--- config.mk ---
export PLATFORM = asap7
export DESIGN_NAME = n4_b2_divider_seq
export DESIGN_NICKNAME = d
export VERILOG_FILES = /design/src/rtl/arith_pkg.sv /design/src/rtl/b2_adder.sv /design/src/rtl/b2_sub_step.sv /design/src/rtl/n4_b2_divider_seq.sv
export SDC_FILE = /design/constraint.sdc
export NUM_CORES = 1
export LEC_CHECK = 0
export BUFFER_PORTS_ARGS = -buffer_cell BUFx2_ASAP7_75t_R
export CAP_MARGIN = 10
export CORE_UTILIZATION = 37
export CORNER = BC
export DETAILED_ROUTE_END_ITERATION = 10
export PLACE_DENSITY_LB_ADDON = 0.1
export SETUP_SLACK_MARGIN = 15.0
export SLEW_MARGIN = 20
export SYNTH_ARGS = -nofsm -noshare
export SYNTH_HDL_FRONTEND = slang
export SYNTH_SLANG_ARGS = --single-unit
export TNS_END_PERCENT = 30
--- constraint.sdc ---
# times in ps, capacitances in fF
create_clock -name clock -period 620 [get_ports clock]
set_clock_uncertainty 20 [all_clocks]
set_input_delay 93 -clock clock [delete_from_list [all_inputs] [get_ports clock]]
set_output_delay 93 -clock clock [all_outputs]
set_load 0.5 [all_outputs]
--- src/rtl/arith_pkg.sv ---
// Shared constants for the arithmetic library: controller state encoding and default width.
package arith_pkg;

  localparam int unsigned N_DEFAULT = 4;

  localparam logic [1:0] ST_IDLE = 2'd0;
  localparam logic [1:0] ST_RUN  = 2'd1;
  localparam logic [1:0] ST_DONE = 2'd2;

endpackage

--- src/rtl/b2_adder.sv ---
// One-bit full adder cell used to build ripple-carry datapaths.
module b2_adder (
  input  logic a,
  input  logic b,
  input  logic cin,
  output logic sum,
  output logic cout
);

  assign sum  = a ^ b ^ cin;
  assign cout = (a & b) | (a & cin) | (b & cin);

endmodule

--- src/rtl/b2_sub_step.sv ---
// Combinational (N+1)-bit trial subtract a - {0,b}: ripple of b2_adder cells, b inverted, cin = 1.
module b2_sub_step #(
  parameter int N = 4
) (
  input  logic [N:0]   a,
  input  logic [N-1:0] b,
  output logic [N-1:0] diff,
  output logic         neg
);

  logic [N:0] c;

  assign c[0] = 1'b1;

  for (genvar i = 0; i < N; i++) begin : g_bit
    b2_adder u_add (
      .a   (a[i]),
      .b   (~b[i]),
      .cin (c[i]),
      .sum (diff[i]),
      .cout(c[i+1])
    );
  end

  // The divisor's top bit is an implicit 0, so its inverted form is 1.
  assign neg = a[N] ^ ~c[N];

endmodule

--- src/rtl/n4_b2_divider_seq.sv ---
// Sequential restoring divider, one quotient bit per clock with a start/done handshake.
// Define DIV_ZERO_FAST_EN to skip the iteration when the divisor is zero.
module n4_b2_divider_seq
  import arith_pkg::*;
#(
  parameter int N = N_DEFAULT
) (
  input  logic         clock,
  input  logic         reset,
  input  logic         start,
  input  logic [N-1:0] x,
  input  logic [N-1:0] y,
  output logic         busy,
  output logic         done,
  output logic [N-1:0] q,
  output logic [N-1:0] r,
  output logic         div_zero
);

  localparam int CW = $clog2(N);
  localparam logic [CW-1:0] LAST = CW'(N - 1);

  logic [1:0]    state;
  logic [CW-1:0] cnt;
  logic [N-1:0]  p_q;
  logic [N-1:0]  d_q;
  logic [N-1:0]  y_q;
  logic [N-1:0]  quo_q;

  logic [N:0]    p_shift;
  logic [N-1:0]  diff;
  logic          neg;

  assign p_shift = {p_q, d_q[N-1]};
  assign busy    = (state == ST_RUN);

  b2_sub_step #(
    .N(N)
  ) u_sub (
    .a   (p_shift),
    .b   (y_q),
    .diff(diff),
    .neg (neg)
  );

  always_ff @(posedge clock) begin
    if (reset) begin
      state    <= ST_IDLE;
      cnt      <= '0;
      p_q      <= '0;
      d_q      <= '0;
      y_q      <= '0;
      quo_q    <= '0;
      q        <= '0;
      r        <= '0;
      div_zero <= 1'b0;
      done     <= 1'b0;
    end else begin
      done <= 1'b0;
      case (state)
        ST_IDLE: begin
          if (start) begin
            y_q   <= y;
            d_q   <= x;
            p_q   <= '0;
            quo_q <= '0;
            cnt   <= '0;
`ifdef DIV_ZERO_FAST_EN
            if (y == '0) begin
              // Preload the values a full zero-divisor iteration would converge to.
              quo_q <= '1;
              p_q   <= x;
              state <= ST_DONE;
            end else begin
              state <= ST_RUN;
            end
`else
            state <= ST_RUN;
`endif
          end
        end
        ST_RUN: begin
          // Partial remainder always fits N bits after the restore decision.
          p_q   <= neg ? p_shift[N-1:0] : diff;
          d_q   <= {d_q[N-2:0], 1'b0};
          quo_q <= {quo_q[N-2:0], ~neg};
          cnt   <= cnt + 1'b1;
          if (cnt == LAST) begin
            state <= ST_DONE;
          end
        end
        ST_DONE: begin
          q        <= quo_q;
          r        <= p_q;
          div_zero <= (y_q == '0);
          done     <= 1'b1;
          state    <= ST_IDLE;
        end
        default: state <= ST_IDLE;
      endcase
    end
  end

endmodule

--- asap7_excerpts/config.mk ---
# From asap7/config.mk (excerpt)
# A value set with ?= is a default, which the design's own settings replace.
export DONT_USE_CELLS          = *x1p*_ASAP7* *xp*_ASAP7*
export DONT_USE_CELLS          += SDF* ICG*
export IO_PLACER_H             ?= M4
export IO_PLACER_V             ?= M5
export MIN_ROUTING_LAYER       ?= M2
export MIN_CLK_ROUTING_LAYER   ?= M4
export MAX_ROUTING_LAYER       ?= M7
--- asap7_excerpts/tech.lef ---
# From asap7/lef/asap7_tech_1x_201209.lef (excerpt)
LAYER M1
  TYPE ROUTING ;
  DIRECTION VERTICAL ;
  PITCH 0.036 ;
  WIDTH 0.018 ;
END M1
LAYER M2
  TYPE ROUTING ;
  DIRECTION HORIZONTAL ;
  WIDTH 0.018 ;
  PITCH 0.045 0.036 ;
END M2
LAYER M3
  TYPE ROUTING ;
  DIRECTION VERTICAL ;
  PITCH 0.036 ;
  WIDTH 0.018 ;
END M3
LAYER M4
  TYPE ROUTING ;
  DIRECTION HORIZONTAL ;
  PITCH 0.048 ;
  WIDTH 0.024 ;
END M4
LAYER M5
  TYPE ROUTING ;
  DIRECTION VERTICAL ;
  PITCH 0.048 ;
  WIDTH 0.024 ;
END M5
LAYER M6
  TYPE ROUTING ;
  DIRECTION HORIZONTAL ;
  PITCH 0.064 ;
  WIDTH 0.032 ;
END M6
LAYER M7
  TYPE ROUTING ;
  DIRECTION VERTICAL ;
  PITCH 0.064 ;
  WIDTH 0.032 ;
  TYPE ROUTING ;
  DIRECTION VERTICAL ;
END M7
# From asap7/lef/asap7sc7p5t_28_R_1x_220121a.lef (excerpt)
SITE asap7sc7p5t
  CLASS CORE ;
  SIZE 0.054 BY 0.270 ;
END asap7sc7p5t
--- asap7_excerpts/setRC.tcl ---
# From asap7/setRC.tcl (excerpt)
# kohm/um and fF/um, for estimates until the routed wires are extracted.
set_layer_rc -layer M2 -resistance 4.62311E-02 -capacitance 1.84542E-01
set_layer_rc -layer M3 -resistance 3.63251E-02 -capacitance 1.53955E-01
set_layer_rc -layer M4 -resistance 2.03083E-02 -capacitance 1.89434E-01
set_layer_rc -layer M5 -resistance 1.93005E-02 -capacitance 1.71593E-01
set_layer_rc -layer M6 -resistance 1.18619E-02 -capacitance 1.76146E-01
set_layer_rc -layer M7 -resistance 1.25311E-02 -capacitance 1.47030E-01
set_wire_rc -signal -resistance 3.23151E-02 -capacitance 1.73323E-01
set_wire_rc -clock -resistance 5.13971E-02 -capacitance 1.44549E-01
--- asap7_excerpts/cells.lib ---
/* Excerpt of the cell library that the flow read, with its values unchanged. Cells: for some kinds
   of gate, the type with the most instances after synthesis of the first run. It also covers part
   of the worst setup path after layout of the first run. Some of that path's arcs have their delay
   table, with only the index points near the path's slews and loads. Further tables are examples,
   with their first few index points only. All files have the units and conditions of the first.
   Everything else is left out. */
/* asap7/lib/NLDM/asap7sc7p5t_AO_RVT_FF_nldm_211120.lib.gz */
library (asap7sc7p5t_AO_RVT_FF_nldm_211120) {
  delay_model : table_lookup;
  capacitive_load_unit (1,ff);
  leakage_power_unit : "1pW";
  time_unit : "1ps";
  voltage_unit : "1V";
  nom_temperature : 0;
  nom_voltage : 0.77;
  operating_conditions (PVT_0P77V_0C) {
    process : 1;
    temperature : 0;
    voltage : 0.77;
  }
  cell (AO21x1_ASAP7_75t_R) {
    area : 0.08748;
    leakage_power () {
      value : 82.0151;
    }
    pin (Y) {
      direction : output;
      function : "(A1 * A2) + (B)";
      max_capacitance : 46.08;
    }
    pin (A1) {
      direction : input;
      capacitance : 0.620008;
    }
    pin (A2) {
      direction : input;
      capacitance : 0.634173;
    }
    pin (B) {
      direction : input;
      capacitance : 0.634463;
    }
  }
}
/* asap7/lib/NLDM/asap7sc7p5t_INVBUF_RVT_FF_nldm_220122.lib.gz */
library (asap7sc7p5t_INVBUF_RVT_FF_nldm_211120) {
  lu_table_template (delay_template_7x7_x1) {
    variable_1 : input_net_transition;
    variable_2 : total_output_net_capacitance;
  }
  cell (BUFx2_ASAP7_75t_R) {
    area : 0.0729;
    pin (Y) {
      direction : output;
      function : "A";
      max_capacitance : 92.16;
      timing () {
        related_pin : "A";
        timing_sense : positive_unate;
        timing_type : combinational;
        cell_fall (delay_template_7x7_x1) {
          index_1 ("10, 20");
          index_2 ("1.44, 2.88, 5.76");
          values ( \
            "15.033, 17.2451, 21.0313", \
            "18.1586, 20.3794, 24.1683" \
          );
        }
      }
    }
    pin (A) {
      direction : input;
      capacitance : 0.577042;
    }
  }
  cell (INVx1_ASAP7_75t_R) {
    area : 0.04374;
    leakage_power () {
      value : 32.6162;
    }
    pin (Y) {
      direction : output;
      function : "!A";
      max_capacitance : 46.08;
    }
    pin (A) {
      direction : input;
      capacitance : 0.683716;
    }
  }
  cell (INVx3_ASAP7_75t_R) {
    area : 0.0729;
    pin (Y) {
      direction : output;
      function : "!A";
      max_capacitance : 92.16;
      timing () {
        related_pin : "A";
        timing_sense : negative_unate;
        timing_type : combinational;
        cell_fall (delay_template_7x7_x1) {
          index_1 ("20, 40, 80, 160");
          index_2 ("1.44, 2.88");
          values ( \
            "6.05869, 8.23703", \
            "7.5174, 10.3766", \
            "9.16174, 12.9761", \
            "10.7417, 15.8353" \
          );
        }
      }
    }
    pin (A) {
      direction : input;
      capacitance : 1.95945;
    }
  }
  cell (INVx4_ASAP7_75t_R) {
    area : 0.08748;
    pin (Y) {
      direction : output;
      function : "!A";
      max_capacitance : 184.32;
      timing () {
        related_pin : "A";
        timing_sense : negative_unate;
        timing_type : combinational;
        cell_fall (delay_template_7x7_x1) {
          index_1 ("20, 40, 80");
          index_2 ("2.88, 5.76, 11.52");
          values ( \
            "7.1301, 9.94438, 14.2799", \
            "8.92144, 12.7233, 18.5092", \
            "11.0377, 16.0549, 23.7121" \
          );
        }
      }
    }
    pin (A) {
      direction : input;
      capacitance : 2.5933;
    }
  }
}
/* asap7/lib/NLDM/asap7sc7p5t_OA_RVT_FF_nldm_211120.lib.gz */
library (asap7sc7p5t_OA_RVT_FF_nldm_211120) {
  power_lut_template (power_template_7x7_x1) {
    variable_1 : input_transition_time;
    variable_2 : total_output_net_capacitance;
  }
  cell (OAI22x1_ASAP7_75t_R) {
    area : 0.1458;
    leakage_power () {
      value : 120.078;
    }
    pin (Y) {
      direction : output;
      function : "(!A1 * !A2) + (!B1 * !B2)";
      max_capacitance : 46.08;
      internal_power () {
        related_pin : "B2";
        when : "(!A1 * A2 * !B1)";
        rise_power (power_template_7x7_x1) {
          index_1 ("5, 10, 20");
          index_2 ("0.72, 1.44, 2.88");
          values ( \
            "0.504092, 0.50543, 0.508642", \
            "0.495454, 0.495867, 0.501509", \
            "0.493895, 0.494897, 0.492654" \
          );
        }
      }
    }
    pin (A1) {
      direction : input;
      capacitance : 1.19764;
    }
    pin (A2) {
      direction : input;
      capacitance : 1.33519;
    }
    pin (B1) {
      direction : input;
      capacitance : 1.10439;
    }
    pin (B2) {
      direction : input;
      capacitance : 1.24926;
    }
  }
}
/* asap7/lib/NLDM/asap7sc7p5t_SIMPLE_RVT_FF_nldm_211120.lib.gz */
library (asap7sc7p5t_SIMPLE_RVT_FF_nldm_250407) {
  lu_table_template (delay_template_7x7) {
    variable_1 : input_net_transition;
    variable_2 : total_output_net_capacitance;
  }
  cell (NAND2x2_ASAP7_75t_R) {
    area : 0.1458;
    pin (Y) {
      direction : output;
      function : "(!A) + (!B)";
      max_capacitance : 92.16;
      timing () {
        related_pin : "A";
        timing_sense : negative_unate;
        timing_type : combinational;
        cell_rise (delay_template_7x7) {
          index_1 ("10, 20");
          index_2 ("5.76, 11.52");
          values ( \
            "15.3199, 23.0438", \
            "18.7669, 26.515" \
          );
        }
      }
    }
    pin (A) {
      direction : input;
      capacitance : 2.09909;
    }
    pin (B) {
      direction : input;
      capacitance : 2.22176;
    }
  }
  cell (OR3x1_ASAP7_75t_R) {
    area : 0.08748;
    cell_leakage_power : 72.8067;
    leakage_power () {
      value : 72.8067;
    }
    pin (Y) {
      direction : output;
      function : "(A) + (B) + (C)";
      max_capacitance : 46.08;
    }
    pin (A) {
      direction : input;
      capacitance : 0.653695;
    }
    pin (B) {
      direction : input;
      capacitance : 0.613187;
    }
    pin (C) {
      direction : input;
      capacitance : 0.646268;
    }
  }
}
/* asap7/lib/NLDM/asap7sc7p5t_SEQ_RVT_FF_nldm_220123.lib */
library (asap7sc7p5t_SEQ_RVT_FF_nldm_220123) {
  lu_table_template (delay_template_7x7) {
    variable_1 : input_net_transition;
    variable_2 : total_output_net_capacitance;
  }
  power_lut_template (passive_power_template_7x1) {
    variable_1 : input_transition_time;
  }
  cell (DFFHQNx1_ASAP7_75t_R) {
    area : 0.2916;
    leakage_power () {
      value : 150.698;
    }
    pin (QN) {
      direction : output;
      function : "IQN";
      max_capacitance : 46.08;
      timing () {
        related_pin : "CLK";
        timing_sense : non_unate;
        timing_type : rising_edge;
        cell_rise (delay_template_7x7) {
          index_1 ("20, 40");
          index_2 ("5.76, 11.52");
          values ( \
            "55.7888, 71.7458", \
            "59.4977, 75.4545" \
          );
        }
      }
    }
    pin (CLK) {
      direction : input;
      capacitance : 0.52201;
      internal_power () {
        when : "(!D * !QN)";
        fall_power (passive_power_template_7x1) {
          index_1 ("5, 10, 20");
          values ( \
            "0.729938, 0.724046, 0.718802" \
          );
        }
      }
    }
    pin (D) {
      direction : input;
      capacitance : 0.62135;
    }
    ff (IQN,IQNN) {
      clocked_on : "CLK";
      next_state : "!D";
    }
  }
}
The excerpt's cells in the synthesized netlist of the first run --
Instances and area:
- DFFHQNx1 | count 30, area 8.748 um^2
- INVx1 | count 29, area 1.268 um^2
- OAI22x1 | count 13, area 1.895 um^2
- AO21x1 | count 8, area 0.700 um^2
- OR3x1 | count 8, area 0.700 um^2
- INVx4 | count 2, area 0.175 um^2
- NAND2x2 | count 1, area 0.146 um^2
- BUFx2 | count 1, area 0.073 um^2
- INVx3 | count 1, area 0.073 um^2
- types not in the excerpt (18) | count 48, area 5.409 um^2
- all cells | count 141, area 19.187 um^2

Cell delays on the worst setup path of the routed design of the first run --
Extracted parasitics: loads include the wires, and delays are computed at the effective capacitance, not at the whole load.
Launch: path type flip-flop to output port, launch clock arrival 36.0 ps
Arc by arc:
- DFFHQNx1 | arc CLK -> QN, edges rise -> rise, wire delay to the input 0.0 ps, input transition 21.0 ps, load capacitance 7.55 fF, arc delay 60.5 ps, output arrival 96.6 ps
- INVx4 | arc A -> Y, edges rise -> fall, wire delay to the input 0.6 ps, input transition 53.8 ps, load capacitance 5.03 fF, arc delay 12.6 ps, output arrival 109.8 ps
- NAND2x2 | arc A -> Y, edges fall -> rise, wire delay to the input 0.5 ps, input transition 17.7 ps, load capacitance 10.95 fF, arc delay 24.4 ps, output arrival 134.6 ps
- INVx3 | arc A -> Y, edges rise -> fall, wire delay to the input 1.2 ps, input transition 42.8 ps, load capacitance 2.73 fF, arc delay 10.1 ps, output arrival 146.0 ps
- BUFx2 | arc A -> Y, edges fall -> fall, wire delay to the input 0.3 ps, input transition 13.4 ps, load capacitance 0.71 fF, arc delay 15.0 ps, output arrival 161.3 ps
End of the path: arrival 161.3 ps, data required time 507.0 ps, slack 345.7 ps

==> out/results.tsv, run 1 <==
stage	metric	value	unit
outcome	outcome	finished clean	
floorplan	die width	9.201	µm
yosys	Unique masters post-synth	27	
critical_path	reg2reg path depth	11	
routing	WL final	309	µm
global_route	first-pass GRT wire length	536	µm
routing	M4 wire len	24	µm
routing	DR DRC count	0	
pwr	Power per Cell Area	7163	nW/µm²
final_layout	Nets	177	
sta	number of max-slew violations in the final report	0	
worst_hold_path	worst hold start	q[3]	
worst_hold_path	hold depth	1	
routing	violation count after the first detailed-route iteration	13	
critical_path	Worst setup EP type	output port	
yosys	synth cell count leaders	DFFHQNx1, INVx1, OAI22x1	
yosys	post-synthesis register bit count	30	
sta	slew margin rel.	69.81	%
yosys	Top FF cell, synth	DFFHQNx1	
global_route	GRT M2 Usage	10.30	%
critical_path	Worst R2R Setup Slack	354	ps
yosys	Mapped Nets	155	
clock_network	Reg clk slew, reported paths	21	ps
worst_hold_path	Worst Hold End	q[3]	
clock_network	Post-CTS Setup Bufs	0	
global_route	GRT busiest layer	M2	
clock_network	CTS H-tree depth	2	
routing	Avg WL per Cell	1.431	µm
final_layout	P&R area growth vs syn	16.87	%
global_route	vias in the first global route	1174	
clock_network	Clk Latency, worst-skew pair	36	ps
yosys	post-synth top area cell	DFFHQNx1	
final_layout	Layout fillers	267	
final_layout	register area	8.748	µm²
yosys	Ys Warns	1	
floorplan	Initial Util	38.34	%
critical_path	RR Endpoint	p_q[3]	
clock_network	Clock Path Buffers	2	
placed_design	Placement Cell Area	21.64	µm²
clock_network	clk root buf	BUFx2	
worst_hold_path	Hold Path Class	reg2reg	
floorplan	Boundary Pins	22	
sta	Fin Setup TNS	0	ps
global_route	GRT Util Overall	4.952	%
floorplan	core area	50.04	µm²
placed_design	GP Congestion	0.4925	
pwr	Leak	12.33	nW
clock_network	cts-stage hold buffer count	0	
final_layout	fraction of layout instances using a drive strength above 1	32.93	%
placed_design	Port-buffer cells	21	
routing	Routed Antenna Nets	0	
sta	max frequency	3645	MHz
routing	Vias	1206	
final_layout	post-route cell area	22.42	µm²
clock_network	TritonCTS Buffers	5	
routing	drt pass-1 iters	2	
critical_path	CP Class	reg2out	
pwr	Worst VDD drop	1127	µV
global_route	M3 usage	9.221	%
yosys	Synth Instances	141	
floorplan	FP Rows	26	
floorplan	Die Ht	9.201	µm
sta	Final Hold Vio Count	0	
yosys	most area-consuming cells after synthesis	DFFHQNx1, OAI22x1, INVx1, OA211x2, AO21x1	
global_route	gr ovfl total	0	
sta	Final period util	44.25	%
critical_path	required time of the critical path	507	ps
flow_run	total of max-cap violations	0	
yosys	post-synthesis async set-or-reset flop share	0	%
routing	M3 WL	142	µm
floorplan	Die ar.	84.66	µm²
global_route	largest net degree at the start of global routing	12	
critical_path	CP arrival	161	ps
sta	Tmin final	274.3	ps
routing	Via-to-Cell Ratio	5.583	
routing	WL M2	131	µm
yosys	syn_area_per_cell	0.1361	µm²
clock_network	post-cts repair resize count	0	
sta	worst slew pin tran	96.61	ps
final_layout	Diodes inserted	0	
placed_design	HPWL Detailed	231.7	µm
global_route	GR Util M4	2.758	%
clock_network	CTS tree	built	
clock_network	CTS Sinks	30	
critical_path	r2r startpoint	y_q[0]	
critical_path	CP Max Fanout	8	
sta	unrepaired setup endpoints after global routing	no	
sta	final setup fails	0	
final_layout	area of the multi-input gates	8.267	µm²
yosys	count leader, synth	DFFHQNx1	
yosys	post-synth top area share	45.59	%
critical_path	CP Launch Type	register	
yosys	Post-Syn Area	19.19	µm²
yosys	post-synthesis sequential area ratio	45.59	%
## state kept, by name, summed over array words and instances, names as in the netlist
register  count
r             4
quo_q         4
q             4
y_q           4
cnt           2
p_q           4
div_zero      1
d_q           4
state         2
done          1
## cell families (layout without fill, tap and decap cells)
kind of cell | after synthesis | count (layout) | share of synthesized area, %
compound gates | 40 | 40 | 25.84
xor+xnor | 1 | 1 | 0.8359
fa+ha+maj | 3 | 3 | 3.191
buf+inv | 39 | 62 | 11.32
flops | 30 | 30 | 45.59
simple gates | 28 | 28 | 13.22
## critical path, stage by stage (launching register included)
cell,delay (ps)
DFFHQNx1,61
INVx4,13
NAND2x2,24
INVx3,10
BUFx2,15
## where the power goes
group	total, W	internal [W]	switching [W]
Clock	0.0000526	0.0000275	0.0000251
Combinational	0.0000264	0.0000122	0.0000142
Sequential	0.0000817	0.0000771	0.00000452
Total	0.000161	0.000117	0.0000438
## routing by layer
metal | part of all wire (%) | vias up
M3 | 46 | 48
M6 | 0 | 0
M1 | - | 502
M4 | 7.8 | 12
M7 | 0 | -
M2 | 42 | 644
M5 | 3.2 | 0
## cell type report
cell class / instances / area share [%]
clock buffer: 8 / 3.511
inverter: 33 / 7.022
multi-input combinational: 72 / 36.87
sequential: 30 / 39.01
tap: 52 / 6.762
timing repair buffer: 21 / 6.827
## through the flow
stage / util (%) / setup WS (ps) / total power (W) / hold WS [ps] / instances
2_1_floorplan: - / 360.6 / 0.0001080 / 14.69 / 141
3_3_place_gp: 43.24 / 355.5 / 0.0001103 / 15.58 / 208
3_5_place_dp: 43.24 / 351.9 / 0.0001109 / 15.45 / 208
4_1_cts: 44.81 / 345.0 / 0.0001615 / 16.10 / 216
5_1_grt: 44.81 / 337.8 / 0.0001650 / 17.09 / 216
6_report: 44.81 / 345.7 / 0.0001606 / 15.59 / 216
## worst max path at each step
stage / slack [ps] / to / startpoint / depth (start not counted)
5_1_grt: 338 / busy / state[0] / 4
3_3_place_gp: 355 / p_q[2] / y_q[0] / 11
6_report: 346 / busy / state[0] / 4
4_1_cts: 345 / busy / state[0] / 4
2_1_floorplan: 361 / p_q[1] / y_q[0] / 11
3_5_place_dp: 352 / p_q[3] / y_q[0] / 11
## cell usage in the layout, fill, tap and decap left out, drive strengths merged
cell type,n
NAND2,8
INV,33
OA211,10
OAI22,13
BUF,29
AO21,8
AOI21,2
AO32,1
OR4,1
AND4,1
NOR2,2
AND3,1
OR3,8
XOR2,1
OA21,2
DFFHQN,30
FA,3
AND2,7
OAI21,1
AOI211,3
(Power assumes the default switching activity.)
==> run 2, diff against run 1 <==
ABC_AREA = 1   (was default)
clock period = 260 ps   (was 620 ps; I/O delays follow)
==> run 2 against run 1 <==
Compared with the run above: largest power group unchanged; non-clock buffer count increased by 13; sequential power grew 140%; synthesized cell count is 7.1% higher.
==> out/results.tsv, run 2 <==
stage	metric	value	unit	change
yosys	post-synthesis async set-or-reset flop share	0	%	unchanged
yosys	post-synthesis register bit count	30		unchanged
routing	WL M2	145	µm	+11%
floorplan	Die ar.	88.66	µm²	+4.7%
global_route	gr ovfl total	0		unchanged
final_layout	Nets	201		+14%
placed_design	Placement Cell Area	23.12	µm²	+6.9%
pwr	Leak	12.98	nW	+5.3%
clock_network	CTS Sinks	30		unchanged
final_layout	final core utilization	46.05	%	+1.2 points
floorplan	Die Ht	9.416	µm	+2.3%
floorplan	Initial Util	38.02	%	-0.33 points
yosys	post-synth top area share	42.98	%	-2.6 points
critical_path	max incr delay on CP	40	ps	-20 ps
yosys	Post-Syn Area	20.35	µm²	+6.1%
floorplan	Boundary Pins	22		unchanged
clock_network	Clk Latency, worst-skew pair	37	ps	about the same
critical_path	CP Max Fanout	5		-3
yosys	syn_area_per_cell	0.1348	µm²	-0.94%
floorplan	FP Rows	27		+3.8%
placed_design	HPWL Detailed	240.2	µm	+3.7%
critical_path	WP buf/inv	3		unchanged
yosys	post-synth top area cell	DFFHQNx1		
flow_run	total of max-cap violations	0		unchanged
worst_hold_path	Hold Path Class	in2reg		
placed_design	worst slack at placement	19.30	ps	-332.6 ps
yosys	Synth Instances	151		+7.1%
critical_path	Worst setup EP type	register		
floorplan	die width	9.416	µm	+2.3%
final_layout	commonest cells after routing, fill and taps aside	BUFx2, INVx1, DFFHQNx1, NOR2x1, AO22x1		
final_layout	most common cell after layout, fill and taps aside	BUFx2		
sta	slew margin rel.	66.24	%	-3.6 points
sta	post-route worst setup slack	18.51	ps	-327.2 ps
clock_network	Clock Path Buffers	2		unchanged
routing	M3 WL	139	µm	-2.1%
sta	Tmin final	241.5	ps	
placed_design	GP Congestion	0.4969		+0.89%
routing	violation count after the first detailed-route iteration	12		-1
critical_path	slowest CP cell	DFFHQNx1		
final_layout	Layout Cells excl Fill	242		+12%
routing	Vias	1234		+2.3%
final_layout	P&R area growth vs syn	21.13	%	
routing	drt pass-1 iters	2		unchanged
sta	unrepaired setup endpoints after global routing	yes		
yosys	post-synthesis sequential area ratio	42.98	%	-2.6 points
global_route	GRT Util Overall	4.850	%	-0.10 points
final_layout	Diodes inserted	0		unchanged
critical_path	required time of the critical path	265	ps	-242 ps
yosys	Unique masters post-synth	23		-15%
yosys	Mapped Nets	165		+6.5%
sta	Fin Setup TNS	0	ps	unchanged
clock_network	clk root buf	BUFx2		
sta	Final period util	92.88	%	
yosys	count leader, synth	INVx1		
outcome	outcome	finished clean		
sta	final setup fails	0		unchanged
yosys	Top FF cell, synth	DFFHQNx1		
routing	Routed Antenna Nets	0		unchanged
routing	Via-to-Cell Ratio	5.099		-8.7%
clock_network	Reg clk slew, reported paths	23	ps	+2 ps
global_route	largest net degree at the start of global routing	19		+7
routing	M4 wire len	20	µm	-17%
sta	Final Hold Vio Count	0		unchanged
clock_network	TritonCTS Buffers	5		unchanged
critical_path	Top delay family on crit path	adder cells		
floorplan	core area	53.54	µm²	+7.0%
sta	worst slew pin tran	108.0	ps	+11.43 ps
global_route	first-pass GRT wire length	541	µm	+0.93%
yosys	most area-consuming cells after synthesis	DFFHQNx1, NOR2x1, AO22x1, AOI211x1, INVx1		
critical_path	worst path cell trace	INVx1, NOR2x1, FAx1, INVx1, FAx1, INVx1, FAx1, XNOR2x2, NAND2x1, NAND2x1, AOI21x1		
final_layout	fraction of layout instances using a drive strength above 1	28.19	%	-4.7 points
final_layout	post-route cell area	24.65	µm²	+9.9%
pwr	Power per Cell Area	16330	nW/µm²	+130%
yosys	synth cell count leaders	INVx1, DFFHQNx1, NOR2x1		
clock_network	CTS H-tree depth	2		unchanged
sta	max frequency	4141	MHz	
clock_network	post-cts repair resize count	0		unchanged
critical_path	CP arrival	247	ps	+86 ps
placed_design	Port-buffer cells	21		unchanged
critical_path	CP Class	reg2reg		
routing	Avg WL per Cell	1.293	µm	-9.6%
placed_design	placed cell count	224		+7.7%
yosys	Ys Warns	1		unchanged
routing	WL final	313	µm	+1.3%
clock_network	CTS tree	built		
global_route	vias in the first global route	1227		+4.5%
pwr	Worst VDD drop	2527	µV	+120%
critical_path	CP Launch Type	register		
routing	DR DRC count	0		unchanged
sta	number of max-slew violations in the final report	0		unchanged
run 2: through the flow:
stage	power, W	hold slack, ps
global placement	0.0002783	23.29
floorplan	0.0002696	19.85
CTS	0.0004048	2.730
global route	0.0004148	1.250
finish	0.0004027	3.281
detailed placement	0.0002793	23.43
run 2: worst min-delay path: cells and delay by family:
family | cells | cell delay (ps)
and+or+nand+nor | 1 | 6
buffers and inverters | 2 | 23
AOI/OAI and AO/OA | 1 | 6
run 2: logic make-up (layout without fill, tap and decap cells):
family          after synthesis  after routing  synth area share (%)
fa+ha+maj                     3              3                 3.009
compound gates               39             39                 25.14
simple gates                 37             37                 16.26
flops                        30             30                 42.98
xor+xnor                      2              2                 1.576
buf+inv                      40             77                 11.03
run 2: routing by layer:
metal | up-vias | GRT usage [%] | share of wire [%]
M1 | 544 | - | -
M6 | 0 | 0 | 0
M4 | 11 | 2.701 | 6.4
M5 | 0 | 1.363 | 2.2
M2 | 642 | 10.89 | 46
M7 | - | 0 | 0
M3 | 37 | 8.773 | 44
run 2: final cells by class:
type                            instances  area (µm²)
Fill cell                             289       28.88
Tap cell                               54       1.575
Inverter                               35       1.648
Timing Repair Buffer                   34       2.537
Sequential cell                        30       8.748
Clock buffer                            8      0.7873
Multi-Input combinational cell         81       9.360
run 2: what timing repair did:
item / in CTS / in global routing
hold buffers: 9 / 0
setup buffers: 0 / 1
setup endpoints to repair: 0 / 4
hold endpoints to repair: 10 / 0
run 2: where the power goes:
part / internal, W / total (W) / switching (W) / leakage [nW]
clock network: 0.0000657 / 0.000127 / 0.0000618 / 0.576
registers: 0.000184 / 0.000192 / 0.00000812 / 4.90
logic: 0.0000342 / 0.0000829 / 0.0000487 / 7.50
run 2: final timing paths:
path / start / endpoint / slack (ps) / cells after the start
hold / removal: x[0] / d_q[0] / 3 / 4
setup reg to reg: d_q[3] / p_q[2] / 19 / 11
hold reg to reg: y_q[2] / y_q[2] / 24 / 1
setup / recovery: d_q[3] / p_q[2] / 19 / 11
==> run 3, diff against run 2 <==
CELL_PAD_IN_SITES_DETAIL_PLACEMENT = 0   (was default)
CELL_PAD_IN_SITES_GLOBAL_PLACEMENT = 2   (was default)
==> run 3 against run 2 <==
Compared with the run above: flip-flop and latch count unchanged; combinational power down 1%; largest cell class unchanged; critical path type unchanged; total power down 0.72%; sequential power about the same; final area down 0.35%; cell count down 0.41%.
==> out/results.tsv, run 3 (same netlist as run 2, synthesis figures left out) <==
stage	metric	value	unit	change
sta	worst slew pin tran	104.2	ps	-3.798 ps
worst_hold_path	Hold Path Class	in2reg		
final_layout	fraction of layout instances using a drive strength above 1	27.81	%	-0.38 points
floorplan	Die Ht	9.416	µm	unchanged
sta	final setup fails	0		unchanged
clock_network	CTS H-tree depth	2		unchanged
final_layout	most common cell after layout, fill and taps aside	BUFx2		
floorplan	Boundary Pins	22		unchanged
routing	violation count after the first detailed-route iteration	9		-3
global_route	vias in the first global route	1236		+0.73%
critical_path	CP Launch Type	register		
routing	Avg WL per Cell	1.220	µm	-5.7%
critical_path	required time of the critical path	265	ps	about the same
floorplan	die width	9.416	µm	unchanged
sta	number of max-slew violations in the final report	0		unchanged
final_layout	commonest cells after routing, fill and taps aside	BUFx2, INVx1, DFFHQNx1, NOR2x1, AO22x1		
routing	DR DRC count	0		unchanged
routing	Via-to-Cell Ratio	5.025		-1.5%
critical_path	CP Class	reg2reg		
clock_network	Post-CTS Setup Bufs	0		unchanged
floorplan	Initial Util	38.02	%	unchanged
routing	WL final	294	µm	-6.1%
clock_network	Clk Latency, worst-skew pair	37	ps	about the same
sta	max frequency	4148	MHz	+0.17%
clock_network	TritonCTS Buffers	5		unchanged
sta	Hold Slack	4.175	ps	+0.8935 ps
final_layout	Nets	200		-0.50%
sta	Final Hold Vio Count	0		unchanged
placed_design	HPWL Detailed	223	µm	-7.2%
flow_run	total of max-cap violations	0		unchanged
global_route	largest net degree at the start of global routing	19		unchanged
sta	Fin Setup TNS	0	ps	unchanged
floorplan	FP Rows	27		unchanged
sta	Final period util	92.73	%	-0.16 points
placed_design	Port-buffer cells	21		unchanged
final_layout	Diodes inserted	0		unchanged
critical_path	CP Max Fanout	5		unchanged
clock_network	clk root buf	BUFx2		
routing	Vias	1211		-1.9%
global_route	gr ovfl total	0		unchanged
final_layout	final core utilization	45.89	%	-0.16 points
floorplan	core area	53.54	µm²	unchanged
pwr	Worst VDD drop	3149	µV	+25%
placed_design	GP Congestion	0.4958		-0.22%
critical_path	slowest CP cell	DFFHQNx1		
routing	Routed Antenna Nets	0		unchanged
critical_path	Worst setup EP type	register		
global_route	first-pass GRT wire length	524	µm	-3.1%
final_layout	P&R area growth vs syn	20.70	%	
floorplan	Die ar.	88.66	µm²	unchanged
pwr	Power per Cell Area	16270	nW/µm²	-0.36%
critical_path	worst path cell trace	INVx1, FAx1, INVx1, FAx1, INVx1, FAx1, XNOR2x2, AOI21x1, NAND2x1, AOI21x1		
critical_path	CP arrival	247	ps	about the same
global_route	GRT Util Overall	4.648	%	-0.20 points
critical_path	max incr delay on CP	45	ps	+5 ps
sta	post-route worst setup slack	18.91	ps	+0.4056 ps
sta	unrepaired setup endpoints after global routing	yes		
clock_network	CTS Sinks	30		unchanged
placed_design	worst slack at placement	21.41	ps	+2.110 ps
pwr	Leak	12.88	nW	-0.80%
sta	Tmin final	241.1	ps	-0.4056 ps
routing	drt pass-1 iters	3		+1
sta	slew margin rel.	67.43	%	+1.2 points
clock_network	CTS tree	built		
outcome	outcome	finished clean		
final_layout	Layout fillers	270		-6.6%
clock_network	Reg clk slew, reported paths	21	ps	-2 ps
clock_network	Clock Path Buffers	2		unchanged
clock_network	post-cts repair resize count	0		unchanged
[run 3: cell types whose count changed in the layout (fill, tap and decap cells not counted)]
cell | previous run | this run
BUFx3 | 4 | 3
[run 3: through the flow]
step	cell area (µm²)	power (W)	cells
finish	24.57	0.0003998	241
CTS	24.57	0.0004035	241
floorplan	20.35	0.0002696	151
global placement	23.12	0.0002785	224
global route	24.57	0.0004123	241
detailed placement	23.12	0.0002787	224
[run 3: critical path: cells and delay by family, from the launching register on]
kind                       cells  cell delay (ps)
DFF                            1               45
and+or+nand+nor                1                9
buffers and inverters          3               37
xor gates and xnor gates       1               37
AOI/OAI and AO/OA              2               21
adders and majority gates      3               60
[run 3: worst paths after layout]
kind | start | end | slack, ps | cells after the start
worst max-delay path | y_q[1] | p_q[1] | 19 | 10
worst min-delay path | x[0] | d_q[0] | 4 | 4
worst max register to register | y_q[1] | p_q[1] | 19 | 10
worst min register to register | y_q[2] | y_q[2] | 23 | 1
[run 3: routing by layer]
layer	vias to the layer above	wire length (µm)	part of all wire [%]	GRT usage (%)
M1	542	-	-	-
M2	622	128	44	10.21
M3	34	133	45	8.274
M4	13	25	8.5	2.701
M5	0	7	2.4	1.655
M6	0	0	0	0
M7	-	0	0	0
[run 3: what timing repair did]
item / 4_1_cts / 5_1_grt
endpoints found under the setup margin: 0 / 4
hold buffers: 9 / 0
endpoints found under the hold margin: 10 / 0
[run 3: area by class of cell]
| type | count | area, µm² | area share [%] |
|---|---|---|---|
| Clock buffer | 8 | 0.7873 | 3.205 |
| Sequential cell | 30 | 8.748 | 35.61 |
| Timing Repair Buffer | 33 | 2.449 | 9.970 |
| Tap cell | 54 | 1.575 | 6.409 |
| Inverter | 35 | 1.648 | 6.706 |
| Multi-Input combinational cell | 81 | 9.360 | 38.10 |
[run 3: where the power goes]
group / internal [W] / switching (W)
clock: 0.0000657 / 0.0000602
sequential: 0.000184 / 0.00000802
combinational: 0.0000336 / 0.0000481
total: 0.000284 / 0.000116
